`config.mk`:
```
export PLATFORM = asap7
export DESIGN_NAME = trap_ctrl
export DESIGN_NICKNAME = d
export VERILOG_FILES = /design/src/rtl/trap_ctrl.sv
export SDC_FILE = /design/constraint.sdc
export NUM_CORES = 1
export LEC_CHECK = 0
export BUFFER_PORTS_ARGS = -buffer_cell BUFx2_ASAP7_75t_R
export CAP_MARGIN = 20
export CORE_MARGIN = 2
export CORE_UTILIZATION = 48
export CORNER = WC
export CTS_BUF_LIST = BUFx2_ASAP7_75t_R
export CTS_CLUSTER_SIZE = 28
export DETAILED_ROUTE_END_ITERATION = 6
export PLACE_DENSITY = 0.82
export REMOVE_ABC_BUFFERS = 1
export SETUP_SLACK_MARGIN = 10.0
export SYNTH_ARGS = -nofsm -noshare
export SYNTH_HDL_FRONTEND = slang
export SYNTH_SLANG_ARGS = --single-unit
```
`constraint.sdc`:
```
# times in ps, capacitances in fF
create_clock -name clk -period 597 [get_ports clk]
set_input_delay 119.4 -clock clk [delete_from_list [all_inputs] [get_ports clk]]
set_output_delay 119.4 -clock clk [all_outputs]
set_load 0.5 [all_outputs]
```
`src/rtl/trap_ctrl.sv`:
```
// Trap sequencer ahead of the machine-mode CSR file: selects one trap/interrupt/mret
// per MEM instruction, strobes the CSR file, then redirects the PC and flushes.
module trap_ctrl #(
    parameter int XLEN        = 32,
    parameter int SYNC_STAGES = 2
) (
    input  logic            clk,
    input  logic            rst,
    input  logic            valid_mem,
    input  logic [XLEN-1:0] pc_mem,
    input  logic [XLEN-1:0] inst_mem,
    input  logic [XLEN-1:0] mem_addr,
    input  logic            exc_fetch_mis,
    input  logic            exc_illegal,
    input  logic            exc_ebreak,
    input  logic            exc_ecall,
    input  logic            exc_load_mis,
    input  logic            exc_store_mis,
    input  logic            mret_mem,
    input  logic            ext_int,
    input  logic            timer_int,
    input  logic            csr_w,
    input  logic [XLEN-1:0] mstatus,
    input  logic [XLEN-1:0] mtvec,
    input  logic [XLEN-1:0] mepc_out,
    output logic            exception,
    output logic            allow_interrupt,
    output logic            mret,
    output logic [XLEN-1:0] mepc,
    output logic [XLEN-1:0] mcause,
    output logic [XLEN-1:0] mtval,
    output logic            stall,
    output logic            flush,
    output logic            redirect,
    output logic [XLEN-1:0] redirect_pc
);

    localparam logic [1:0] S_IDLE   = 2'd0;
    localparam logic [1:0] S_WAIT   = 2'd1;
    localparam logic [1:0] S_COMMIT = 2'd2;
    localparam logic [1:0] S_REDIR  = 2'd3;

    localparam logic [1:0] K_EXC  = 2'd0;
    localparam logic [1:0] K_INT  = 2'd1;
    localparam logic [1:0] K_MRET = 2'd2;

    localparam logic [XLEN-1:0] CAUSE_EXT   = {1'b1, (XLEN-1)'(11)};
    localparam logic [XLEN-1:0] CAUSE_TIMER = {1'b1, (XLEN-1)'(7)};

    logic [SYNC_STAGES-1:0] r_sync;
    logic [1:0]             r_state;
    logic [1:0]             r_kind;
    logic [XLEN-1:0]        r_epc, r_cause, r_tval;
    logic [XLEN-1:0]        r_cause_q, r_tval_q;

    logic            w_irq_ext;
    logic            w_event;
    logic [1:0]      w_kind;
    logic [XLEN-1:0] w_cause, w_tval;
    logic [1:0]      w_state_nxt;
    logic [XLEN-1:0] w_base;
    logic            w_unused;

    assign w_irq_ext = r_sync[SYNC_STAGES-1];
    assign w_base    = {mtvec[XLEN-1:2], 2'b00};
    assign w_unused  = &{1'b0, mstatus[XLEN-1:4], mstatus[2:0]};

    always_ff @(posedge clk) begin
        if (!rst) begin
            r_sync <= '0;
        end else begin
            r_sync[0] <= ext_int;
            for (int i = 1; i < SYNC_STAGES; i++) r_sync[i] <= r_sync[i-1];
        end
    end

    // Priority encoder: interrupts, then exceptions in architectural order, then mret.
    always_comb begin
        w_event = 1'b0;
        w_kind  = K_EXC;
        w_cause = '0;
        w_tval  = '0;
        if (valid_mem) begin
            if (mstatus[3] && w_irq_ext) begin
                w_event = 1'b1; w_kind = K_INT; w_cause = CAUSE_EXT;
            end else if (mstatus[3] && timer_int) begin
                w_event = 1'b1; w_kind = K_INT; w_cause = CAUSE_TIMER;
            end else if (exc_fetch_mis) begin
                w_event = 1'b1; w_cause = XLEN'(0);  w_tval = pc_mem;
            end else if (exc_illegal) begin
                w_event = 1'b1; w_cause = XLEN'(2);  w_tval = inst_mem;
            end else if (exc_ebreak) begin
                w_event = 1'b1; w_cause = XLEN'(3);  w_tval = pc_mem;
            end else if (exc_ecall) begin
                w_event = 1'b1; w_cause = XLEN'(11);
            end else if (exc_load_mis) begin
                w_event = 1'b1; w_cause = XLEN'(4);  w_tval = mem_addr;
            end else if (exc_store_mis) begin
                w_event = 1'b1; w_cause = XLEN'(6);  w_tval = mem_addr;
            end else if (mret_mem) begin
                w_event = 1'b1; w_kind = K_MRET;
            end
        end
    end

    always_comb begin
        w_state_nxt = r_state;
        case (r_state)
            S_IDLE:   if (w_event) w_state_nxt = csr_w ? S_WAIT : S_COMMIT;
            S_WAIT:   if (!csr_w) w_state_nxt = S_COMMIT;
            S_COMMIT: w_state_nxt = S_REDIR;
            default:  w_state_nxt = S_IDLE;
        endcase
    end

    always_ff @(posedge clk) begin
        if (!rst) begin
            r_state   <= S_IDLE;
            r_kind    <= K_EXC;
            r_epc     <= '0;
            r_cause   <= '0;
            r_tval    <= '0;
            r_cause_q <= '0;
            r_tval_q  <= '0;
        end else begin
            r_state <= w_state_nxt;
            if (r_state == S_IDLE && w_event) begin
                r_kind  <= w_kind;
                r_epc   <= pc_mem;
                r_cause <= w_cause;
                r_tval  <= w_tval;
            end
            // Shadow copies let mret rewrite mcause/mtval with their current values.
            if (r_state == S_COMMIT && r_kind != K_MRET) begin
                r_cause_q <= r_cause;
                r_tval_q  <= r_tval;
            end
        end
    end

    always_comb begin
        exception       = 1'b0;
        allow_interrupt = 1'b0;
        mret            = 1'b0;
        mepc            = '0;
        mcause          = '0;
        mtval           = '0;
        stall           = 1'b0;
        flush           = 1'b0;
        redirect        = 1'b0;
        redirect_pc     = '0;
        case (r_state)
            S_IDLE: stall = w_event & csr_w;
            S_WAIT: stall = 1'b1;
            S_COMMIT: begin
                stall = 1'b1;
                flush = 1'b1;
                if (r_kind == K_MRET) begin
                    mret   = 1'b1;
                    mepc   = mepc_out;
                    mcause = r_cause_q;
                    mtval  = r_tval_q;
                end else begin
                    exception       = (r_kind == K_EXC);
                    allow_interrupt = (r_kind == K_INT);
                    mepc            = r_epc;
                    mcause          = r_cause;
                    mtval           = r_tval;
                end
            end
            default: begin
                redirect = 1'b1;
                flush    = 1'b1;
                if (r_kind == K_MRET)
                    redirect_pc = mepc_out;
                else if (r_kind == K_INT && mtvec[1:0] == 2'b01)
                    redirect_pc = w_base + {{(XLEN-7){1'b0}}, r_cause[4:0], 2'b00};
                else
                    redirect_pc = w_base;
            end
        endcase
    end

endmodule

```
Word level (Yosys, flattened, before mapping)
Cells that the tools add are included.
- bitwise gates (word level): 1
- equal/unequal tests: 8
- add/subtract/negate cells: 1
- reductions and logical operators: 11
- muxes and demuxes: 60
- operators with widths (cell ; count):
    32-bit 2-to-1 mux ; 21
    32-bit by 7-bit adder with 32-bit output ; 1
    2-bit 2-to-1 mux ; 13
    1-bit 2-to-1 mux ; 18
    4-bit 2-to-1 mux ; 4
    2-bit by 1-bit equality test with 1-bit output (second input constant) ; 3
    3-bit 2-to-1 mux ; 2
    2-bit != test (second input constant) ; 3
    2-bit one-hot mux with 3 select lines ; 1
    1-bit logical AND ; 5
    2-bit equality test (second input constant) ; 2
    2-bit zero test ; 2
    2-bit OR reduction ; 2
    3-bit OR reduction ; 1
    1-bit one-hot mux with 2 select lines ; 1
    2-bit AND reduction ; 1
    1-bit AND ; 1
- register bits after elaboration: 166
- output and inout port bits: 134
- bits of input ports: 205
- word-level logic and storage cells: 89

Depth between registers and ports, before layout
Gate-level depths: netlist of run 1.
- word-level depth: 12
- depth in mapped cells: 11
- gate-level depth less buffers: 9

Worst setup path after synthesis of run 1
Ideal clock, no wire load.
- path type: input to output
- start point: input port mtvec[2]
- end point: output port redirect_pc[16]
- path slack: -34.8 ps
- arrival time: 512.4 ps
- path buffers: 2
- required time: 477.6 ps
- cell stages on the path: 10
- cells stage by stage: AND2x2 > FAx1 > INVx1 > MAJx2 > OA211x2 > BUFx3 > NAND2x1 > XNOR2x2 > OA211x2 > BUFx2
- longest elaborated chain between the ends: 4
- RTL lines (item ; RTL line ; source):
    start, declared ; 24 ; input logic [XLEN-1:0] mtvec,
    32-bit by 7-bit adder with 32-bit output ; 177 ; redirect_pc = w_base + {{(XLEN-7){1'b0}}, r_cause[4:0], 2'b00};
    32-bit 2-to-1 mux ; 176 ; else if (r_kind == K_INT && mtvec[1:0] == 2'b01)
    32-bit 2-to-1 mux ; 174 ; if (r_kind == K_MRET)
    32-bit 2-to-1 mux ; 152 ; case (r_state)
    end, declared ; 35 ; output logic [XLEN-1:0] redirect_pc
Every way passes these cells.

Final worst setup path of run 1
- start point: register r_cause[0]
- end point: output port redirect_pc[11]
- longest elaborated chain between the ends: 4
- RTL lines (item ; RTL line ; source):
    start, declared ; 53 ; logic [XLEN-1:0] r_epc, r_cause, r_tval;
    start signal, assigned ; 130 ; r_cause <= w_cause;
    32-bit by 7-bit adder with 32-bit output ; 177 ;
    32-bit 2-to-1 mux ; 176 ;
    32-bit 2-to-1 mux ; 174 ;
    32-bit 2-to-1 mux ; 152 ;
Every way passes these cells.

==> run summary, run 1 <==
Total power - 414.9 uW
Worst-skew pair later-pin latency - 117 ps
Place WS - -70.86 ps
Final hold vios - 0
Area fraction of the dominant cell type after synthesis - 26.15%
Setup violations, final - 101
Ys Warns - 1
CTS root buf - BUFx2
Hold slack - 35.91 ps
CP max FO - 10
Fin crit period - 750.5 ps
DP Area - 134.8 um2
Slew @ Worst Pin - 222.3 ps
DRC - 0
WP data arrival - 631 ps
Async SR Flop Fraction - 0%
Hpwl dp - 2955 um
FILL cells - 1,283
Fin crit share - 125.7%
Maximum VDD drop - 1304 uV
Layout area overhead - 22.75%
RSZ-0062 raised after global routing - true
CTS max path bufs - 2
Clock transition at path regs - 93 ps
Largest net degree at the start of global routing - 61
Worst setup EP type - output pin
Final Instance Area - 151.9 um2
Top-count cell post-synth - BUFx2
Worst setup SP type - register
CTS tree - built
Vias - 11,390
Router iterations before antenna repair - 4
Post-Syn Area - 123.8 um2
MaxCap Viol Count - 0
CTS H-tree depth - 3
M3 wire length - 1899 um
Via/cell ratio - 8.053
GP Congestion - 0.5908
Final wirelength - 4255 um
I/O pin count - 339
Seq/Total Area, Yosys - 26.15%
P_leak - 2.474 uW
Die width - 20.06 um
Global route overflow - 0
Max Slew Vio Count - 0
Cell taking the most area after synthesis - DFFHQNx1
Largest cells by area after synthesis - DFFHQNx1 26%, BUFx2 16%, OA211x2 16%
Hold crit path type - input port to register
Highest clock rate - 1332 MHz
Max-slew headroom - 30.54%
Primary FF master, synth - DFFHQNx1
Rows - 58
Core ar. - 250.3 um2
Slowest cell on the critical path - OR4x2
Post-layout worst setup margin - -153.5 ps
ANT nets after route - 0
Share of layout cells above drive strength 1 - 57.40%
Reg area - 32.38 um2
Layout Nets - 1,499
Initial Util - 49.44%
Crit-path max cell delay - 94 ps
TNS Setup - -6190 ps
Total CTS buffers - 9
Crit-path cells - INVx1, BUFx2, OA211x2, OA211x2, OR4x2, BUFx12f, AND4x1, OR3x1, BUFx2
Mapped Avg Cell Area - 0.1121 um2
Status - complete, but fails checks
Cells after Synth - 1,104
Pwr/cell area - 2731 nW/um2
Post-route M2 wirelength - 1355 um
Crit path required time - 478 ps
Clock sink count - 111
Top cells by count, synth - 269 x BUFx2, 168 x OA211x2, 111 x DFFHQNx1
Setup CP Type - register to output pin
Max Clock Skew - 15.30 ps
DIE AREA - 402.2 um2
Die Span Y - 20.06 um
Drt first-iter violations - 317
Netlist cell types - 38
Routed M4 length - 755 um
ANT cells - 0
All-layer global routing usage - 11.86%
Multi-input logic area - 66.69 um2
First-pass GRT wire length - 6004 um
Routed length per instance - 3.009 um
Vias in the first global route - 9,963
Violated checks - negative setup slack
Port bufs - 280
FF+latch count, synth - 111
[layout by cell type (no fill, tap or decap), types with 12 or more instances in the layout]
cell / instances
BUFx2: 265
OA211x2: 168
DFFHQNx1: 110
INVx1: 104
BUFx3: 104
OR3x1: 85
AO21x1: 49
AND2x2: 44
AO22x1: 41
NAND2x1: 36
BUFx6f: 34
BUFx12f: 31
AND3x1: 29
TIELOx1: 27
AND4x1: 23
AO222x2: 23
OA21x2: 16
NOR2x1: 12
[routing by layer]
metal  vias to the layer above  share of wire, %  track usage, %
M7                           -              0.12          0.1255
M6                           2                 0         0.01493
M5                           2               5.6           4.181
M4                         198                18           6.363
M3                        1162                45           22.47
M2                        5938                32           25.05
M1                        4085                 -               -
[critical path: cells and delay by family (launching register included)]
kind | cells | cell delay [ps]
AOI/OAI and AO/OA | 2 | 115
DFF | 1 | 93
and+or+nand+nor | 3 | 171
buffers and inverters | 4 | 131
[report_power, final]
group	leakage [uW]	internal, uW	total [uW]	switching (uW)
Sequential	0.301	195	201	5.73
Combinational	2.15	68.5	131	60.7
Clock	0.0199	19.1	83.0	63.9
Total	2.47	282	415	130
[state kept, by name, indices dropped and copies added (netlist names)]
name and cells:
r_kind 2, r_cause_q 5, r_sync 2, r_epc 32, r_tval_q 32, r_tval 32
r_cause 4, r_state 2
[final cells by class]
| cell class | count | area share (%) |
|---|---|---|
| clock buffers | 9 | 0.4319 |
| tie cells | 27 | 0.7774 |
| flip-flops and latches | 111 | 21.32 |
| well taps | 116 | 2.227 |
| inverters | 110 | 3.292 |
| multi-input cells | 605 | 43.90 |
| clock inverters | 7 | 0.7390 |
| repair buffers | 429 | 27.32 |
[what timing repair did]
action	in CTS	in global routing
hold endpoints to repair	0	1
hold buffers	0	1
setup buffers	37	22
pin swaps	59	21
setup endpoints to repair	103	105
gates resized for setup	243	47
cloned	21	3
[cell families after synthesis]
group | count (synthesis) | synth area share (%)
adder cells (fa/ha/maj) | 2 | 0.2710
XOR/XNOR | 17 | 2.203
AO/OA/AOI/OAI | 324 | 31.28
buffers and inverters | 387 | 20.57
flip-flops | 111 | 26.15
other | 1 | 0.03534
AND/OR/NAND/NOR | 262 | 19.49
[path summary, 6_finish.rpt]
path | start | endpoint | slack [ps] | depth (start not counted)
worst min-delay path | pc_mem[31] | r_epc[31]$_SDFFE_PN0P_ | 36 | 2
worst max-delay path | r_cause[0]$_SDFFE_PN0P_ | redirect_pc[11] | -153 | 9
worst max register to register | r_kind[1]$_SDFFE_PN0P_ | r_tval_q[28]$_SDFFE_PN0P_ | 48 | 12
worst min register to register | r_sync[0]$_SDFF_PN0_ | r_sync[1]$_SDFF_PN0_ | 71 | 1
[metrics by stage]
| step | cells | utilization, % |
|---|---|---|
| finish | 1414 | 60.69 |
| global route | 1414 | 60.69 |
| CTS | 1399 | 59.85 |
| detailed placement | 1325 | 53.84 |
| global placement | 1325 | 53.84 |
| floorplan | 853 | - |
Note: power is estimated with default switching activity, not from simulation.
==> inputs of run 2 (changes only) <==
--- a/config.mk
+++ b/config.mk
@@ -15,5 +15,4 @@
 export DETAILED_ROUTE_END_ITERATION = 6
 export PLACE_DENSITY = 0.82
-export REMOVE_ABC_BUFFERS = 1
 export SETUP_SLACK_MARGIN = 10.0
 export SYNTH_ARGS = -nofsm -noshare
==> constraint.sdc (replaced) <==
# times in ps, capacitances in fF
create_clock -name clk -period 597 [get_ports clk]
set_input_delay 29.85 -clock clk [delete_from_list [all_inputs] [get_ports clk]]
set_output_delay 29.85 -clock clk [all_outputs]
set_load 0.5 [all_outputs]
==> run 2 against run 1 <==
Effect of this change:
- the flow still finishes with violations (negative setup slack)
- clock-buffer cell count stayed put
- utilization is 2.7 points lower
- via count is 0.40% higher
- wire length is 6.1% lower
- sequential power hardly changed
- total power is 0.21% lower
- largest cell class unchanged
- largest power group unchanged
- highest routed layer is now M5
==> run summary, run 2 (same netlist as run 1, synthesis figures left out) <==
Worst R2R End - r_tval[17]$_SDFFE_PN0P_
Fin crit share - 107.6% (-18 points)
Final Instance Area - 145.3 um2 (-4.4%)
TNS Setup - -933.5 ps (+5257 ps)
M3 wire length - 1837 um (-3.3%)
I/O pin count - 339 (unchanged)
CTS tree - built
Drt first-iter violations - 348 (+9.8%)
Reg power frac - 48.4% (about the same)
Violated checks - negative setup slack
Die width - 20.06 um (unchanged)
Worst Reg-to-Reg Cells - 7 (-5)
Worst setup SP type - register
Max-slew headroom - 21.79% (-8.8 points)
RSZ-0062 raised after global routing - true
Comb power frac - 33.1% (+1.4 points)
Total CTS buffers - 9 (unchanged)
Worst setup EP type - output pin
Clock transition at path regs - 87 ps (-6 ps)
Maximum VDD drop - 1520 uV (+16%)
Crit path required time - 567 ps (+90 ps)
Multi-input logic area - 66.27 um2 (-0.63%)
Setup violations, final - 26 (-74%)
Most frequent cells in the layout - 442 x BUFx2, 169 x OA211x2, 110 x DFFHQNx1, 105 x INVx1, 85 x OR3x1
Post-route M2 wirelength - 1283 um (-5.3%)
Port bufs - 280 (unchanged)
Max Clock Skew - 12.10 ps (-3.201 ps)
Worst-skew pair later-pin latency - 115 ps (-2 ps)
Hold depth - 4 (+2)
Die Span Y - 20.06 um (unchanged)
Highest clock rate - 1557 MHz (+17%)
Crit-path max cell delay - 97 ps (+3 ps)
Routed M4 length - 613 um (-19%)
Slew @ Worst Pin - 250.3 ps (+28.00 ps)
Switch share - 30.76% (-0.66 points)
Vias in the first global route - 9,974 (+0.11%)
WP data arrival - 612 ps (-19 ps)
Router iterations before antenna repair - 4 (unchanged)
R2R Setup Slk - 82 ps (+35 ps)
Status - complete, but fails checks
Rows - 58 (unchanged)
Clock sink count - 111 (unchanged)
P_leak - 1.969 uW (-20%)
CTS max path bufs - 2 (unchanged)
Slowest cell on the critical path - DFFHQNx1
Net switching power - 127.4 uW (-2.3%)
CP max FO - 7 (-3)
Setup CP Type - register to output pin
Hold path endpoint - r_epc[31]$_SDFFE_PN0P_
Hpwl dp - 2851 um (-3.5%)
Core ar. - 250.3 um2 (unchanged)
DIE AREA - 402.2 um2 (unchanged)
Share of layout cells above drive strength 1 - 57.93% (+0.53 points)
Via/cell ratio - 7.836 (-2.7%)
Global route overflow - 0 (unchanged)
Vias - 11,430 (+0.40%)
CTS root buf - BUFx2
GP Congestion - 0.5896 (-0.20%)
Commonest non-fill, non-tap cell in the layout - BUFx2
Reg area - 32.38 um2 (unchanged)
Clock share of power - 18.5% (-1.5 points)
Crit-path cells - INVx2, BUFx2, OA211x2, OA211x2, OR4x2, BUFx3, AND4x1, OR3x1, BUFx2
Final hold vios - 0 (unchanged)
Final wirelength - 3996 um (-6.1%)
MaxCap Viol Count - 0 (unchanged)
Initial Util - 49.44% (unchanged)
Post-layout worst setup margin - -45.10 ps (+108.4 ps)
Largest net degree at the start of global routing - 76 (+25%)
CTS H-tree depth - 3 (unchanged)
Max Slew Vio Count - 0 (unchanged)
Power Internal - 284.7 uW (+0.94%)
Pwr/cell area - 2851 nW/um2 (+4.4%)
Top Registers - r_epc (32), r_tval (32), r_tval_q (32)
Routed length per instance - 2.739 um (-9.0%)
Hold crit path type - input port to register
First-pass GRT wire length - 5648 um (-5.9%)
Layout area overhead - 17.38%
Total power - 414.1 uW (-0.21%)
ANT nets after route - 0 (unchanged)
DP Area - 130.2 um2 (-3.4%)
All-layer global routing usage - 10.87% (-0.98 points)
ANT cells - 0 (unchanged)
Layout Nets - 1,544 (+3.0%)
Worst Hold Launch - pc_mem[31]
DRC - 0 (unchanged)
Worst R2R Start - r_sync[1]$_SDFF_PN0_
Fin crit period - 642.1 ps (-108.4 ps)
FILL cells - 1,200 (-6.5%)
## run 2: changes by cell type in the layout (fill, tap and decap cells not counted), sizes merged
cell     previous run  this run
INV               115       116
BUF               438       482
OA211             168       169
CKINVDC             2         1
## run 2: worst max-delay path by stage
| stage | startpoint | endpoint | slack [ps] | depth (start not counted) |
|---|---|---|---|---|
| 2_1_floorplan | r_cause[0]$_SDFFE_PN0P_ | redirect_pc[16] | 67 | 11 |
| 3_3_place_gp | r_cause[0]$_SDFFE_PN0P_ | redirect_pc[26] | 53 | 10 |
| 3_5_place_dp | r_cause[0]$_SDFFE_PN0P_ | redirect_pc[26] | 50 | 10 |
| 4_1_cts | r_cause[0]$_SDFFE_PN0P_ | redirect_pc[7] | -58 | 10 |
| 5_1_grt | r_cause[0]$_SDFFE_PN0P_ | redirect_pc[20] | -75 | 10 |
| 6_report | r_cause[0]$_SDFFE_PN0P_ | redirect_pc[11] | -45 | 9 |
## run 2: metal layers
layer  vias up  track usage [%]  part of all wire, %
M5           0            4.544                  6.5
M6           0                0                    0
M3        1179            20.69                   46
M4         202            5.247                   15
M2        5873            22.85                   32
M7           -                0                    0
M1        4179                -                    -
## run 2: per-stage QoR
step	setup slack (ps)	util (%)	hold slack, ps	std cells
6_report	-45.10	58.03	9.894	1459
5_1_grt	-74.59	58.03	0.4944	1459
2_1_floorplan	66.80	-	39.48	1130
3_5_place_dp	49.55	52.00	66.99	1273
4_1_cts	-58.43	56.48	0.01074	1411
3_3_place_gp	52.59	52.00	67.03	1273
## run 2: layout make-up
type	count	area share (%)
tie cells	27	0.8130
multi-input cells	606	45.62
clock inverters	7	0.5420
inverters	110	3.372
repair buffers	473	24.58
flip-flops and latches	111	22.29
clock buffers	9	0.4517
well taps	116	2.329
## run 2: worst max-delay path: cells and delay by family, from the launching register on
family / cells / cell delay (ps)
buffers and inverters: 4 / 125
DFF: 1 / 97
and+or+nand+nor: 3 / 164
AOI/OAI and AO/OA: 2 / 109
## run 2: power groups by stage
stage	sequential [uW]	combinational, uW	clock [uW]
after detailed placement	207	118	0
after floorplan	207	103	0
after global placement	207	117	0
final	200	137	76.7
after global routing	201	142	82.1
after CTS	200	130	76.4
## run 2: timing repair
item                       4_1_cts  5_1_grt
pin swaps                       31       22
gates cloned                     2        0
hold endpoints to repair        56       34
gates resized for setup         38       11
setup endpoints to repair       85       71
setup buffers                   17        7
hold buffers                   103       41
==> inputs of run 3 (changes only) <==
CTS_CLUSTER_SIZE = unset   (was 28)
SETUP_SLACK_MARGIN = unset   (was 10.0)
==> run 3 against run 2 <==
Effect of this change:
- the flow still finishes with violations (negative setup slack)
- clock power about the same
- sequential power about the same
- hold slack improved by 0.31 ps
- die area unchanged
- via count about the same
- global-route usage unchanged
- setup slack improved by 0.38 ps
- sequential share of layout area about the same
- clock skew increased by 0.44 ps
- combinational power about the same
- maximum frequency about the same
- non-clock buffer count unchanged
- critical path type unchanged
- largest power group unchanged
==> run summary, run 3 (same netlist as run 1, synthesis figures left out) <==
Core ar. - 250.3 um2 (unchanged)
Router iterations before antenna repair - 4 (unchanged)
Max-slew headroom - 19.68% (-2.1 points)
Routed M4 length - 615 um (+0.33%)
Final Instance Area - 145.2 um2 (about the same)
Final wirelength - 3987 um (-0.23%)
RSZ-0062 raised after global routing - true
Worst setup EP type - output pin
Port bufs - 280 (unchanged)
ANT nets after route - 0 (unchanged)
DRC - 0 (unchanged)
DIE AREA - 402.2 um2 (unchanged)
Vias in the first global route - 9,974 (unchanged)
Worst-skew pair later-pin latency - 115 ps (about the same)
Hpwl dp - 2851 um (unchanged)
Post-layout worst setup margin - -44.72 ps (+0.3763 ps)
Worst R2R Start - r_sync[1]$_SDFF_PN0_
Slew @ Worst Pin - 257.0 ps (+6.757 ps)
Clock sink count - 111 (unchanged)
M3 wire length - 1825 um (-0.65%)
Global route overflow - 0 (unchanged)
Highest clock rate - 1558 MHz (about the same)
Max Clock Skew - 12.53 ps (+0.4396 ps)
Layout area overhead - 17.31% (about the same)
Post-route M2 wirelength - 1283 um (unchanged)
Clock transition at path regs - 88 ps (about the same)
Hold crit path type - input port to register
MaxCap Viol Count - 0 (unchanged)
Top Registers - r_epc (32), r_tval (32), r_tval_q (32)
Die Span Y - 20.06 um (unchanged)
Vias - 11,430 (-0.0087%)
R2R Setup Slk - 83 ps (about the same)
Place WS - 49.55 ps (unchanged)
Violated checks - negative setup slack
CTS root buf - BUFx2
CTS tree - built
Worst setup SP type - register
Status - complete, but fails checks
Setup violations, final - 26 (unchanged)
Largest net degree at the start of global routing - 76 (unchanged)
Fin crit period - 641.7 ps (-0.3763 ps)
Maximum VDD drop - 1518 uV (about the same)
CTS H-tree depth - 3 (unchanged)
Crit path required time - 567 ps (about the same)
DP Area - 130.2 um2 (unchanged)
Worst R2R End - r_tval[17]$_SDFFE_PN0P_
Hold depth - 2 (-2)
P_leak - 1.964 uW (-0.25%)
Rows - 58 (unchanged)
WP data arrival - 612 ps (about the same)
Initial Util - 49.44% (unchanged)
GP Congestion - 0.5896 (unchanged)
Total CTS buffers - 9 (unchanged)
I/O pin count - 339 (unchanged)
Drt first-iter violations - 349 (+0.29%)
CP max FO - 7 (unchanged)
ANT cells - 0 (unchanged)
Routed length per instance - 2.733 um (-0.23%)
Via/cell ratio - 7.836 (about the same)
CTS max path bufs - 2 (unchanged)
Hold path endpoint - r_tval[21]$_SDFFE_PN0P_
First-pass GRT wire length - 5648 um (unchanged)
Fin crit share - 107.5% (about the same)
Pwr/cell area - 2852 nW/um2 (about the same)
All-layer global routing usage - 10.87% (unchanged)
Final hold vios - 0 (unchanged)
Commonest non-fill, non-tap cell in the layout - BUFx2
Placed insts - 1,273 (unchanged)
Most frequent cells in the layout - 444 x BUFx2, 169 x OA211x2, 110 x DFFHQNx1, 105 x INVx1, 85 x OR3x1
Setup CP Type - register to output pin
Worst Hold Launch - rst
Worst Reg-to-Reg Cells - 7 (unchanged)
Max Slew Vio Count - 0 (unchanged)
Hold slack - 10.21 ps (+0.3147 ps)
Share of layout cells above drive strength 1 - 57.93% (unchanged)
Layout Nets - 1,544 (unchanged)
Non-filler cells, final - 1,459 (unchanged)
Die width - 20.06 um (unchanged)
run 3: repair_timing:
| action | CTS | global route |
|---|---|---|
| resized for setup | 34 | 12 |
| hold buffers | 103 | 41 |
| setup endpoints to repair | 66 | 70 |
| gates cloned | 2 | 0 |
| setup buffers | 17 | 7 |
| hold endpoints to repair | 56 | 34 |
| pin swaps | 31 | 20 |
run 3: where the power goes:
part	total (uW)	leakage (uW)	switching, uW	internal, uW
clock	76.7	0.0175	59.3	17.4
sequential	200	0.301	5.83	194
combinational	137	1.65	62.2	73.1
total	414	1.96	127	285
run 3: layer usage:
metal  track usage, %  up-vias  part of all wire, %
M7                  0        -                0.025
M6                  0        2                    0
M5              4.544        2                  6.5
M4              5.247      197                   15
M3              20.69     1156                   46
M2              22.85     5896                   32
M1                  -     4179                    -
run 3: cell type report:
| cell class | instances | area [um2] |
|---|---|---|
| inverter | 110 | 4.899 |
| tap | 116 | 3.383 |
| timing repair buffer | 473 | 35.62 |
| multi-input combinational | 606 | 66.27 |
| fill | 1199 | 105.1 |
| clock buffer | 9 | 0.6561 |
| clock inverter | 7 | 0.7873 |
| sequential | 111 | 32.38 |
| tie | 27 | 1.181 |
run 3: worst max path at each step:
stage | from | end | slack, ps | depth (start not counted)
finish | r_cause[0]$_SDFFE_PN0P_ | redirect_pc[12] | -45 | 10
global route | r_cause[0]$_SDFFE_PN0P_ | redirect_pc[20] | -75 | 10
CTS | r_cause[0]$_SDFFE_PN0P_ | redirect_pc[7] | -58 | 10
detailed placement | r_cause[0]$_SDFFE_PN0P_ | redirect_pc[26] | 50 | 10
global placement | r_cause[0]$_SDFFE_PN0P_ | redirect_pc[26] | 53 | 10
floorplan | r_cause[0]$_SDFFE_PN0P_ | redirect_pc[16] | 67 | 11
run 3: worst max-delay path, cell delays in order (launching register included):
cell	delay [ps]
DFFHQNx1	97
INVx2	17
AND2x4	29
FAx1	38
INVx1	27
MAJx2	50
OA211x2	72
NAND2x1	33
XNOR2x2	57
OA211x2	48
BUFx3	28
run 3: stage by stage:
stage | power, uW | utilization [%] | TNS [ps]
5_1_grt | 425.8 | 58.00 | -1583
6_report | 414.0 | 58.00 | -931.1
4_1_cts | 406.6 | 56.46 | -1044
3_3_place_gp | 323.7 | 52.00 | 0
2_1_floorplan | 309.1 | - | 0
3_5_place_dp | 324.7 | 52.00 | 0
